## src/rtl/spi_burst_arbiter.sv

```systemverilog
// Burst-granular arbiter sharing one SPI byte engine between two requesters.
// Owns spi_cs and enforces CS setup/hold/gap timing plus a stall timeout.
module spi_burst_arbiter #(
    parameter int CS_SETUP     = 4,
    parameter int CS_HOLD      = 4,
    parameter int CS_GAP       = 8,
    parameter int IDLE_TIMEOUT = 1024
) (
    input  logic       clk,
    input  logic       rst_n,
    input  logic [1:0] req,
    input  logic [1:0] last,
    input  logic [7:0] tx0,
    input  logic [7:0] tx1,
    output logic [1:0] grant,
    output logic [1:0] ack,
    output logic [1:0] abort,
    output logic [7:0] rx_data,
    output logic       eng_start,
    output logic [7:0] eng_tx,
    input  logic       eng_done,
    input  logic [7:0] eng_rx,
    output logic       spi_cs
);

    localparam logic [15:0] SETUP_END = 16'(CS_SETUP - 1);
    localparam logic [15:0] HOLD_END  = 16'(CS_HOLD - 1);
    localparam logic [15:0] GAP_END   = 16'(CS_GAP - 1);
    localparam logic [15:0] TO_PRE    = 16'(IDLE_TIMEOUT - 1);
    localparam logic [15:0] TO_END    = 16'(IDLE_TIMEOUT);

    typedef enum logic [2:0] {
        IDLE, SETUP, START, WAIT, ACK, NEXT, HOLD, GAP
    } state_t;

    state_t      state_q, state_d;
    logic [15:0] cnt_q, cnt_d;
    logic [1:0]  grant_q, grant_d;
    logic [1:0]  ack_q, ack_d;
    logic [1:0]  abort_q, abort_d;
    logic [7:0]  rx_q, rx_d;
    logic [7:0]  tx_q, tx_d;
    logic        start_q, start_d;
    logic        last_q, last_d;
    logic        cs_q, cs_d;
    logic        ptr_q, ptr_d;
    logic        launch;
    logic        req_g;
    logic        last_g;
    logic [7:0]  tx_g;

    assign req_g  = |(req & grant_q);
    assign last_g = |(last & grant_q);
    assign tx_g   = grant_q[1] ? tx1 : tx0;

    always_comb begin
        state_d = state_q;
        cnt_d   = cnt_q;
        grant_d = grant_q;
        ack_d   = 2'b00;
        abort_d = 2'b00;
        rx_d    = rx_q;
        tx_d    = tx_q;
        start_d = 1'b0;
        last_d  = last_q;
        cs_d    = cs_q;
        ptr_d   = ptr_q;
        launch  = 1'b0;
        unique case (state_q)
            IDLE: begin
                if (|req) begin
                    state_d = SETUP;
                    cs_d    = 1'b0;
                    cnt_d   = '0;
                    if (req == 2'b11) grant_d = ptr_q ? 2'b10 : 2'b01;
                    else              grant_d = req;
                end
            end
            SETUP: begin
                if (cnt_q == SETUP_END) launch = 1'b1;
                else                    cnt_d  = cnt_q + 16'd1;
            end
            START: state_d = WAIT;
            WAIT: begin
                if (eng_done) begin
                    rx_d    = eng_rx;
                    ack_d   = grant_q;
                    state_d = ACK;
                end
            end
            ACK: begin
                state_d = last_q ? HOLD : NEXT;
                cnt_d   = '0;
            end
            NEXT: begin
                // abort is already visible in the cycle the count lands
                if (cnt_q == TO_END) begin
                    state_d = HOLD;
                    cnt_d   = '0;
                end else if (req_g) begin
                    launch = 1'b1;
                end else begin
                    cnt_d = cnt_q + 16'd1;
                    if (cnt_q == TO_PRE) abort_d = grant_q;
                end
            end
            HOLD: begin
                if (cnt_q == HOLD_END) begin
                    state_d = GAP;
                    cnt_d   = '0;
                    cs_d    = 1'b1;
                    grant_d = 2'b00;
                    ptr_d   = grant_q[0];
                end else begin
                    cnt_d = cnt_q + 16'd1;
                end
            end
            GAP: begin
                if (cnt_q == GAP_END) state_d = IDLE;
                else                  cnt_d   = cnt_q + 16'd1;
            end
            default: state_d = IDLE;
        endcase
        if (launch) begin
            state_d = START;
            start_d = 1'b1;
            tx_d    = tx_g;
            last_d  = last_g;
        end
    end

    always_ff @(posedge clk or negedge rst_n) begin
        if (!rst_n) begin
            state_q <= IDLE;
            cnt_q   <= '0;
            grant_q <= 2'b00;
            ack_q   <= 2'b00;
            abort_q <= 2'b00;
            rx_q    <= 8'h00;
            tx_q    <= 8'h00;
            start_q <= 1'b0;
            last_q  <= 1'b0;
            cs_q    <= 1'b1;
            ptr_q   <= 1'b0;
        end else begin
            state_q <= state_d;
            cnt_q   <= cnt_d;
            grant_q <= grant_d;
            ack_q   <= ack_d;
            abort_q <= abort_d;
            rx_q    <= rx_d;
            tx_q    <= tx_d;
            start_q <= start_d;
            last_q  <= last_d;
            cs_q    <= cs_d;
            ptr_q   <= ptr_d;
        end
    end

    assign grant     = grant_q;
    assign ack       = ack_q;
    assign abort     = abort_q;
    assign rx_data   = rx_q;
    assign eng_start = start_q;
    assign eng_tx    = tx_q;
    assign spi_cs    = cs_q;

endmodule

```

## config.mk

```make
export PLATFORM = asap7
export DESIGN_NAME = spi_burst_arbiter
export DESIGN_NICKNAME = d
export VERILOG_FILES = /design/src/rtl/spi_burst_arbiter.sv
export SDC_FILE = /design/constraint.sdc
export NUM_CORES = 1
export LEC_CHECK = 0
export BUFFER_PORTS_ARGS = -buffer_cell BUFx2_ASAP7_75t_R
export CAP_MARGIN = 0
export CORE_AREA = 1.2 1.2 10.9 11.1
export CORNER = TC
export CTS_CLUSTER_SIZE = 28
export DETAILED_ROUTE_END_ITERATION = 8
export DIE_AREA = 0 0 12.1 12.3
export PLACE_DENSITY = 0.73
export SKIP_CTS_REPAIR_TIMING = 1
export SYNTH_ARGS = -nofsm -noshare
export SYNTH_HDL_FRONTEND = slang
export SYNTH_SLANG_ARGS = --single-unit
```

## constraint.sdc

```tcl
# times in ps, capacitances in fF
create_clock -name clk -period 400 [get_ports clk]
set_clock_uncertainty 15 [all_clocks]
set_input_delay 0 -clock clk [delete_from_list [all_inputs] [get_ports clk]]
set_output_delay 0 -clock clk [all_outputs]
set_load 1 [all_outputs]
```

==> results of run 1 <==
-- critical path: stages, from the launching register on --
cell	delay (ps)
DFFASRHQNx1	78
AND5x2	48
AND5x2	44
AOI211x1	30
OR3x1	42
OR4x2	68
OA211x2	51
-- state kept, by name, indices dropped and copies added, names as in the netlist --
register / cells
ack: 2
eng_tx: 8
abort: 2
rx_data: 8
grant: 2
ptr_q: 1
cnt_q: 16
last_q: 1
spi_cs: 1
eng_start: 1
state_q: 3
-- layout make-up --
class / instances / area share (%)
Timing Repair Buffer: 134 / 20.0
Inverter: 36 / 3.15
Sequential cell: 45 / 34.1
Tap cell: 72 / 4.20
Tie cell: 45 / 3.94
Clock buffer: 8 / 1.69
Multi-Input combinational cell: 162 / 32.9
-- cell usage in the layout, fill, tap and decap left out, types with 5 or more instances in the layout --
cell type,synthesis,layout
BUFx2,8,127
DFFASRHQNx1,45,45
TIEHIx1,1,45
INVx1,36,36
AO21x1,30,30
AND2x2,27,27
OAI21x1,17,17
OA211x2,14,14
BUFx3,0,12
OR3x1,11,11
AND3x1,9,9
NOR2x1,8,8
OR2x2,7,7
AND4x1,6,6
OR4x1,6,6
NAND2x1,5,5
OA21x2,5,5
-- through the flow --
stage / total power (uW) / util [%] / instance area (sq um) / setup slack, ps
detailed placement: 453 / 47.4 / 44.3 / 27.5
CTS: 529 / 48.3 / 45.1 / 20.4
global placement: 451 / 47.4 / 44.3 / 31.6
floorplan: 401 / - / 38.1 / 30.4
global route: 580 / 53.5 / 50.0 / 8.64
finish: 558 / 53.5 / 50.0 / 16.4
-- final timing paths --
check                                      startpoint                      to  slack (ps)  cells past startpoint
worst min register to register   grant[0]$_DFFE_PN0P_       ptr_q$_DFFE_PN0P_          48                      1
max in group asynchronous                       rst_n      spi_cs$_DFFE_PN1P_         285                      6
min in group asynchronous                       rst_n  state_q[2]$_DFFE_PN0P_           5                      6
worst min-delay path                         eng_done  state_q[2]$_DFFE_PN0P_         0.2                      4
worst max-delay path            cnt_q[11]$_DFFE_PN0P_    cnt_q[3]$_DFFE_PN0P_          16                      6
worst max register to register  cnt_q[11]$_DFFE_PN0P_    cnt_q[3]$_DFFE_PN0P_          16                      6
-- kinds of logic (layout without fill, tap and decap cells) --
family / Yosys count / in the layout / synth area share, %
AND/OR/NAND/NOR: 84 / 84 / 22.1
AO/OA/AOI/OAI: 77 / 77 / 22.8
buffers and inverters: 48 / 178 / 7.41
flip-flops: 45 / 45 / 47.1
other: 1 / 45 / 0.121
XOR/XNOR: 1 / 1 / 0.443
-- power groups by stage --
stage / Clock (uW) / Sequential, uW / Combinational, uW
3_3_place_gp: 0 / 183 / 268
6_report: 77.3 / 179 / 301
4_1_cts: 78.2 / 179 / 271
3_5_place_dp: 0 / 183 / 270
5_1_grt: 81.9 / 182 / 316
2_1_floorplan: 0 / 178 / 222
-- per-layer routing --
layer,vias up,track usage (%),routed length (um)
M7,-,0,0
M6,0,0,0
M5,0,1.78,28
M4,35,1.83,62
M3,180,11.8,417
M2,1643,13.6,298
M1,1177,-,-
==> key figures, run 1 <==
Drt
  – DRT iter0 DRCs: 77
  – Vias: 3035
  – DRT Pass-1 Iters: 4
  – Drc violations: 0
  – Routed length per instance: 1.61 um
  – DRT Wirelength: 807 um
  – Post-route ant nets: 0
  – Vias per cell: 6.05

STA
  – Setup violations, final: 0
  – Max Freq: about 2600 MHz
  – Final Cycle Share: 95.9%
  – Unrepaired setup endpoints after global routing: no
  – Slew @ Worst Pin: 112 ps
  – Hold Fails Final Rpt: 0
  – Setup Total Neg Slack: 0 ps
  – Hold_ws: roughly 0.24 ps
  – Min Tclk post-route: around 380 ps
  – Slew HR: 65.0%
  – Final Max Slew Viols: 0

CTS
  – Worst skew pair latency: roughly 56 ps
  – Clock Path Buffers: 2
  – Number of buffers created by CTS: 5
  – Clk sinks: 45
  – CTS Root Cell: BUFx2
  – H-tree depth: 2
  – Clock-pin transition on the worst setup and hold timing paths: a little over 40 ps
  – TritonCTS clock tree: built

Setup path
  – Worst Setup End Kind: flip-flop
  – Crit Path Class: flip-flop to flip-flop
  – CP required: 436 ps
  – Startpoint types: flip-flop
  – Crit-path max FO: 16
  – Arrival time at the worst endpoint: 420 ps

Power and ir drop
  – P per Cell Area: between 10000 and 15000 nW/um^2
  – Worst VDD drop: 3.79 mV
  – Clock power frac: 13.9%
  – P_sw: 220 uW
  – Internal power: 337 uW
  – Seq pwr share: about a third
  – Combinational share of power: a little over half
  – Switch share: between 30% and 40%
  – Leakage power: 0.0385 uW

Floorplanning
  – Core footprint: slightly above 90 sq um
  – Std-Cell Rows: 36
  – Initial Util: 38.8%
  – Chip width: about 12 um
  – IO Pins: 55
  – Die ar.: about 150 sq um
  – Vert. Die Dim: 12.3 um

Synthesis
  – Yosys warnings: 1
  – Most frequent cell after synthesis: DFFASRHQNx1
  – Post-synthesis register bit count: between 40 and 50
  – Cell taking the most area after synthesis: DFFASRHQNx1
  – Synth top area cells: DFFASRHQNx1, AO21x1, AND2x2
  – Sequential-to-total area share from yosys stat: 47.1%
  – Post-synthesis cell area: 36.2 sq um
  – Commonest cells in the netlist: DFFASRHQNx1, INVx1, AO21x1
  – Top-area cell type share of the netlist area: 47.1%
  – Cells after Synth: 256
  – Synth async-reset ratio: between 90% and 100%
  – Synth unique cells: 28
  – Avg Cell Area, Syn: 0.141 sq um
  – Main flop type after synthesis: DFFASRHQNx1

Cells and area
  – Layout Nets: 460
  – Fillcell total: 438
  – Non-Filler Instances: 502
  – Multi-input gate area: 16.4 sq um
  – Register cell area after layout: roughly 17 sq um
  – Antenna Cells: 0
  – Share of cells above drive strength 1: 46.3%
  – Area grow syn2layout: 38.0%

Place
  – GP Congestion: about 0.55
  – Placed Instances: 427
  – Port bufs: 54
  – Dpl hpwl: 536 um

GRT
  – Number of global-route vias before repair: 2564
  – First-pass GRT wire length: around 1200 um
  – Grt ovf: 0
  – Largest net degree at the start of global routing: 29
  – All-Layer GR Usage: about 6%

Worst hold path
  – HP Class: input pin to flip-flop

Flow run
  – Max-cap violations: 0

Run status
  – Outcome: completed
Note: power is estimated with default switching activity, not from simulation.
==> inputs of run 2 (changes only) <==
--- a/config.mk
+++ b/config.mk
@@ -9,6 +9,7 @@
 export CAP_MARGIN = 0
 export CORE_AREA = 1.2 1.2 10.9 11.1
 export CORNER = TC
+export CTS_BUF_LIST = BUFx2_ASAP7_75t_R BUFx4_ASAP7_75t_R BUFx8_ASAP7_75t_R
 export CTS_CLUSTER_SIZE = 28
 export DETAILED_ROUTE_END_ITERATION = 8
 export DIE_AREA = 0 0 12.1 12.3
==> run 2 against run 1 <==
Against the previous run: the run now ends with hold timing unresolved; non-clock buffer count up 2; first-iteration DRC count decreased by 56%; design area shrank 0.29%; worst hold slack lost 0.77 ps; clock power fell by 25%; combinational power is essentially flat.
==> key figures, run 2 (synthesis results as in run 1) <==
CTS
  – H-tree depth: 2 (unchanged)
  – CTS Root Cell: BUFx2
  – Number of buffers created by CTS: 5 (unchanged)
  – Worst skew pair latency: 57 ps (about the same)
  – Clk sinks: 45 (unchanged)
  – Clock-pin transition on the worst setup and hold timing paths: 40 ps (about the same)
  – Clock Path Buffers: 2 (unchanged)
  – TritonCTS clock tree: built

Setup path
  – CP required: 437 ps (about the same)
  – CP cell instances: AND5x2, AND5x2, AOI211x1, OR3x1, OR4x2, OA211x2
  – Most used cell, CP: AND5x2
  – Worst Setup End Kind: flip-flop
  – Slowest cell on crit path: DFFASRHQNx1
  – Path depth of the worst reg2reg path: 6 (unchanged)
  – Crit-path max FO: 16 (unchanged)
  – Arrival time at the worst endpoint: 421 ps (about the same)
  – Flop-to-flop setup slack: 16 ps (about the same)
  – Worst R2R End: cnt_q[3]$_DFFE_PN0P_
  – Crit-path max cell delay: 79 ps (about the same)
  – Crit Path Class: flip-flop to flip-flop
  – Startpoint types: flip-flop
  – R2r startpoint: cnt_q[11]$_DFFE_PN0P_

Cells and area
  – Max reg flops: 16 (unchanged)
  – Share of cells above drive strength 1: 46.5% (+0.25 points)
  – Commonest non-fill, non-tap cell in the layout: BUFx2
  – Multi-input gate area: 16.4 sq um (unchanged)
  – Biggest register: cnt_q
  – Fillcell total: 440 (+0.46%)
  – Post-route cell area: 49.8 sq um (-0.29%)
  – Highest-count cells in the layout ignoring fill and taps: BUFx2, DFFASRHQNx1, TIEHIx1, INVx1, AO21x1
  – Area grow syn2layout: 37.6%
  – Register cell area after layout: 17.1 sq um (unchanged)
  – Non-Filler Instances: 504 (+0.40%)
  – Antenna Cells: 0 (unchanged)
  – Layout Nets: 462 (+0.43%)

Worst hold path
  – Cell count of the worst hold path: 4 (unchanged)
  – Hold Path Sink: state_q[2]$_DFFE_PN0P_
  – Hold wc startpoint: eng_done
  – HP Class: input pin to flip-flop

STA
  – Setup Total Neg Slack: 0 ps (unchanged)
  – Setup violations, final: 0 (unchanged)
  – Slew @ Worst Pin: 98.6 ps (-13.4 ps)
  – Final Cycle Share: 96.0% (about the same)
  – Max Freq: 2610 MHz (about the same)
  – Final Max Slew Viols: 0 (unchanged)
  – Hold Fails Final Rpt: 1 (+1)
  – Slew HR: 69.2% (+4.2 points)
  – Min Tclk post-route: 384 ps (+0.166 ps)
  – Unrepaired setup endpoints after global routing: no
  – Hold_ws: -0.521 ps (-0.765 ps)

GRT
  – Number of global-route vias before repair: 2579 (+0.59%)
  – GRT busiest layer: M2
  – All-Layer GR Usage: 5.94% (about the same)
  – Largest net degree at the start of global routing: 29 (unchanged)
  – First-pass GRT wire length: 1180 um (about the same)
  – M4 usage in global routing: 1.51% (-0.32 points)
  – GR Layer Usage M3: 11.8% (unchanged)
  – GR M2 Demand/Resource: 13.7% (+0.097 points)
  – Grt ovf: 0 (unchanged)

Drt
  – Post-route ant nets: 0 (unchanged)
  – Routed length per instance: 1.61 um (about the same)
  – Vias: 3045 (+0.33%)
  – DRT iter0 DRCs: 34 (-56%)
  – DRT Wirelength: 810 um (+0.37%)
  – Drc violations: 0 (unchanged)
  – DRT Pass-1 Iters: 4 (unchanged)
  – Vias per cell: 6.04 (about the same)

Floorplanning
  – Chip width: 12.1 um (unchanged)
  – Die ar.: 149 sq um (unchanged)
  – Std-Cell Rows: 36 (unchanged)
  – IO Pins: 55 (unchanged)
  – Vert. Die Dim: 12.3 um (unchanged)
  – Core footprint: 93.4 sq um (unchanged)
  – Initial Util: 38.8% (unchanged)

Power and ir drop
  – Internal power: 318 uW (-5.7%)
  – Leakage power: 0.0381 uW (-0.97%)
  – Power Total: 539 uW (-3.4%)
  – Seq pwr share: 33.3% (+1.2 points)
  – P_sw: 221 uW (+0.19%)
  – Worst VDD drop: 3.54 mV (-6.7%)
  – Combinational share of power: 56.0% (+2.0 points)
  – Clock power frac: 10.7% (-3.2 points)
  – P per Cell Area: 10800 nW/um^2 (-3.1%)
  – Switch share: 41.0% (+1.5 points)

Place
  – DP Area: 44.3 sq um (unchanged)
  – Port bufs: 54 (unchanged)
  – Dpl hpwl: 536 um (unchanged)
  – Placed Instances: 427 (unchanged)
  – GP Congestion: 0.553 (unchanged)

Run status
  – Failing checks: hold timing
  – Outcome: finished with violations

Flow run
  – Max-cap violations: 0 (unchanged)
[run 2: cell types whose count changed in the layout (fill, tap and decap cells not counted)]
cell and delta:
BUFx10 -2, BUFx2 +2, INVx2 +2
[run 2: how the worst max path moves through the flow]
stage | startpoint | to | cells after the start
finish | cnt_q[11]$_DFFE_PN0P_ | cnt_q[3]$_DFFE_PN0P_ | 6
CTS | cnt_q[11]$_DFFE_PN0P_ | cnt_q[3]$_DFFE_PN0P_ | 6
global placement | cnt_q[11]$_DFFE_PN0P_ | cnt_q[8]$_DFFE_PN0P_ | 6
detailed placement | cnt_q[11]$_DFFE_PN0P_ | cnt_q[12]$_DFFE_PN0P_ | 6
floorplan | cnt_q[12]$_DFFE_PN0P_ | eng_tx[2]$_DFFE_PN0P_ | 8
global route | cnt_q[5]$_DFFE_PN0P_ | last_q$_DFFE_PN0P_ | 8
[run 2: power by group through the flow]
| stage | registers [uW] | clock network [uW] | logic [uW] |
|---|---|---|---|
| floorplan | 178 | 0 | 222 |
| global placement | 183 | 0 | 268 |
| detailed placement | 183 | 0 | 270 |
| CTS | 179 | 58.7 | 271 |
| global route | 182 | 62.7 | 317 |
| finish | 179 | 57.8 | 302 |
[run 2: per-stage QoR]
| step | utilization [%] | setup WS [ps] |
|---|---|---|
| floorplan | - | 30.4 |
| global placement | 47.4 | 31.6 |
| detailed placement | 47.4 | 27.5 |
| CTS | 48.0 | 20.3 |
| global route | 53.4 | 8.14 |
| finish | 53.4 | 16.2 |
[run 2: critical path, delay by kind of cell, from the launching register on]
family	cells	cell delay (ps)
compound gates	2	81
flops	1	79
simple gates	4	202
[run 2: final cells by class]
cell class              count  area share, %
tie cells                  45           3.95
multi-input cells         162           33.0
flip-flops and latches     45           34.2
clock buffers               6          0.877
clock inverters             2          0.234
inverters                  36           3.16
repair buffers            136           20.4
well taps                  72           4.21
[run 2: routing by layer]
metal / vias to the layer above / routed length (um)
M5: 0 / 29
M6: 0 / 0
M1: 1181 / -
M2: 1652 / 297
M4: 37 / 64
M7: - / 0
M3: 175 / 418
==> inputs of run 3 (changes only) <==
--- a/config.mk
+++ b/config.mk
@@ -14,6 +14,7 @@
 export DETAILED_ROUTE_END_ITERATION = 8
 export DIE_AREA = 0 0 12.1 12.3
 export PLACE_DENSITY = 0.73
+export REMOVE_ABC_BUFFERS = 1
 export SKIP_CTS_REPAIR_TIMING = 1
 export SYNTH_ARGS = -nofsm -noshare
 export SYNTH_HDL_FRONTEND = slang
==> run 3 against run 2 <==
Against the previous run: the flow now finishes without violations; sequential share of layout area fell by 0.14 points; clock power increased by 9.7%; non-clock buffer count rose by 2; critical endpoint unchanged.
==> key figures, run 3 (synthesis results as in run 1) <==
Run status
  – Outcome: completed

Flow run
  – Max-cap violations: 0 (unchanged)

Drt
  – Vias per cell: 6.06 (+0.32%)
  – Drc violations: 0 (unchanged)
  – Routed length per instance: 1.60 um (-0.40%)
  – DRT iter0 DRCs: 58 (+71%)
  – DRT Wirelength: 810 um (unchanged)
  – Vias: 3067 (+0.72%)
  – Post-route ant nets: 0 (unchanged)
  – DRT Pass-1 Iters: 4 (unchanged)

CTS
  – H-tree depth: 2 (unchanged)
  – Number of buffers created by CTS: 5 (unchanged)
  – TritonCTS clock tree: built
  – Clk sinks: 45 (unchanged)
  – Clock Path Buffers: 2 (unchanged)
  – Worst skew pair latency: 59 ps (+2 ps)
  – CTS Root Cell: BUFx2
  – Clock-pin transition on the worst setup and hold timing paths: 47 ps (+7 ps)

Worst hold path
  – HP Class: input pin to flip-flop

Setup path
  – Flop-to-flop setup slack: 20 ps (+3 ps)
  – Path depth of the worst reg2reg path: 6 (unchanged)
  – Slowest cell on crit path: DFFASRHQNx1
  – Worst setup path endpoint: cnt_q[3]$_DFFE_PN0P_
  – CP cell instances: AND5x2, AND5x2, AOI211x1, OR3x1, OR4x2, OA211x2
  – Startpoint types: flip-flop
  – Most used cell, CP: AND5x2
  – R2r startpoint: cnt_q[11]$_DFFE_PN0P_
  – Crit-path max cell delay: 79 ps (about the same)
  – Worst R2R End: cnt_q[3]$_DFFE_PN0P_
  – Crit. Startpoint: cnt_q[11]$_DFFE_PN0P_
  – Crit Path Class: flip-flop to flip-flop
  – Cell depth of the worst setup path: 6 (unchanged)
  – Crit-path max FO: 16 (unchanged)
  – Worst Setup End Kind: flip-flop
  – Arrival time at the worst endpoint: 419 ps (-2 ps)
  – Delay-heaviest family, CP: simple AND/OR/NAND/NOR gates
  – CP required: 438 ps (about the same)
  – Sum of buffers and inverters on the critical path: 0 (unchanged)

STA
  – Setup violations, final: 0 (unchanged)
  – Hold_ws: 4.84 ps (+5.36 ps)
  – Slew HR: 39.7% (-29 points)
  – Final Cycle Share: 95.1% (-0.85 points)
  – Unrepaired setup endpoints after global routing: no
  – Min Tclk post-route: 380 ps (-3.42 ps)
  – Hold Fails Final Rpt: 0 (-1)
  – Setup Total Neg Slack: 0 ps (unchanged)
  – Final Max Slew Viols: 0 (unchanged)
  – Slew @ Worst Pin: 193 ps (+94.4 ps)
  – Max Freq: 2630 MHz (+0.90%)

GRT
  – All-Layer GR Usage: 5.72% (-0.23 points)
  – Largest net degree at the start of global routing: 46 (+59%)
  – Grt ovf: 0 (unchanged)
  – First-pass GRT wire length: 1140 um (-2.8%)
  – Number of global-route vias before repair: 2482 (-3.8%)

Floorplanning
  – Vert. Die Dim: 12.3 um (unchanged)
  – Die ar.: 149 sq um (unchanged)
  – IO Pins: 55 (unchanged)
  – Initial Util: 38.8% (unchanged)
  – Std-Cell Rows: 36 (unchanged)
  – Core footprint: 93.4 sq um (unchanged)
  – Chip width: 12.1 um (unchanged)

Cells and area
  – Layout Utilization: 53.6% (+0.22 points)
  – Register cell area after layout: 17.1 sq um (unchanged)
  – Antenna Cells: 0 (unchanged)
  – Non-Filler Instances: 506 (+0.40%)
  – Share of cells above drive strength 1: 46.8% (+0.25 points)
  – Multi-input gate area: 16.4 sq um (unchanged)
  – Area grow syn2layout: 38.2%
  – Highest-count cells in the layout ignoring fill and taps: BUFx2, DFFASRHQNx1, TIEHIx1, INVx1, AO21x1
  – Commonest non-fill, non-tap cell in the layout: BUFx2
  – Layout Nets: 464 (+0.43%)
  – Biggest register: cnt_q
  – Max reg flops: 16 (unchanged)
  – Fillcell total: 467 (+6.1%)

Place
  – Placed Instances: 426 (-0.23%)
  – Dpl hpwl: 519 um (-3.0%)
  – Port bufs: 54 (unchanged)
  – GP Congestion: 0.547 (-1.1%)

Power and ir drop
  – Leakage power: 0.0384 uW (+0.65%)
  – Worst VDD drop: 3.59 mV (+1.6%)
  – P per Cell Area: 10900 nW/um^2 (+0.80%)
## run 3: worst min-delay path by stage
stage	from	to	depth (start not counted)
5_1_grt	req[0]	spi_cs$_DFFE_PN1P_	5
3_5_place_dp	eng_rx[6]	rx_data[6]$_DFFE_PN0P_	3
3_3_place_gp	eng_rx[6]	rx_data[6]$_DFFE_PN0P_	3
6_report	req[0]	spi_cs$_DFFE_PN1P_	5
2_1_floorplan	rst_n	spi_cs$_DFFE_PN1P_	0
4_1_cts	eng_rx[6]	rx_data[6]$_DFFE_PN0P_	3
## run 3: worst min-delay path, delay by kind of cell
family                 cells  cell delay, ps
buffers and inverters      2              35
AOI/OAI and AO/OA          3              66
## run 3: layout make-up
class	count	area share, %
tie cells	45	3.93
flip-flops and latches	45	34.1
clock buffers	5	0.728
multi-input cells	162	32.8
clock inverters	3	0.524
well taps	72	4.19
inverters	36	3.15
repair buffers	138	20.6
## run 3: metal layers
metal	share of wire (%)	GRT usage [%]	vias up	routed length (um)
M3	49	10.9	197	400
M1	-	-	1185	-
M6	0	0	0	0
M5	3.0	1.64	0	24
M4	9.1	1.67	28	74
M7	0	0	-	0
M2	38	13.7	1657	310
## run 3: metrics by stage
stage	area [sq um]	setup WS [ps]	total power (uW)
2_1_floorplan	37.0	-51.9	374
4_1_cts	44.8	20.5	516
6_report	50.1	19.6	545
5_1_grt	50.1	8.49	567
3_5_place_dp	44.2	29.2	453
3_3_place_gp	44.2	31.1	452
## run 3: power breakdown
group / switching [uW] / leakage, uW / internal (uW) / total [uW]
Sequential: 22.9 / 0.00703 / 157 / 180
Clock: 46.9 / 0.000648 / 16.6 / 63.4
Combinational: 157 / 0.0307 / 145 / 302
Total: 227 / 0.0384 / 318 / 545
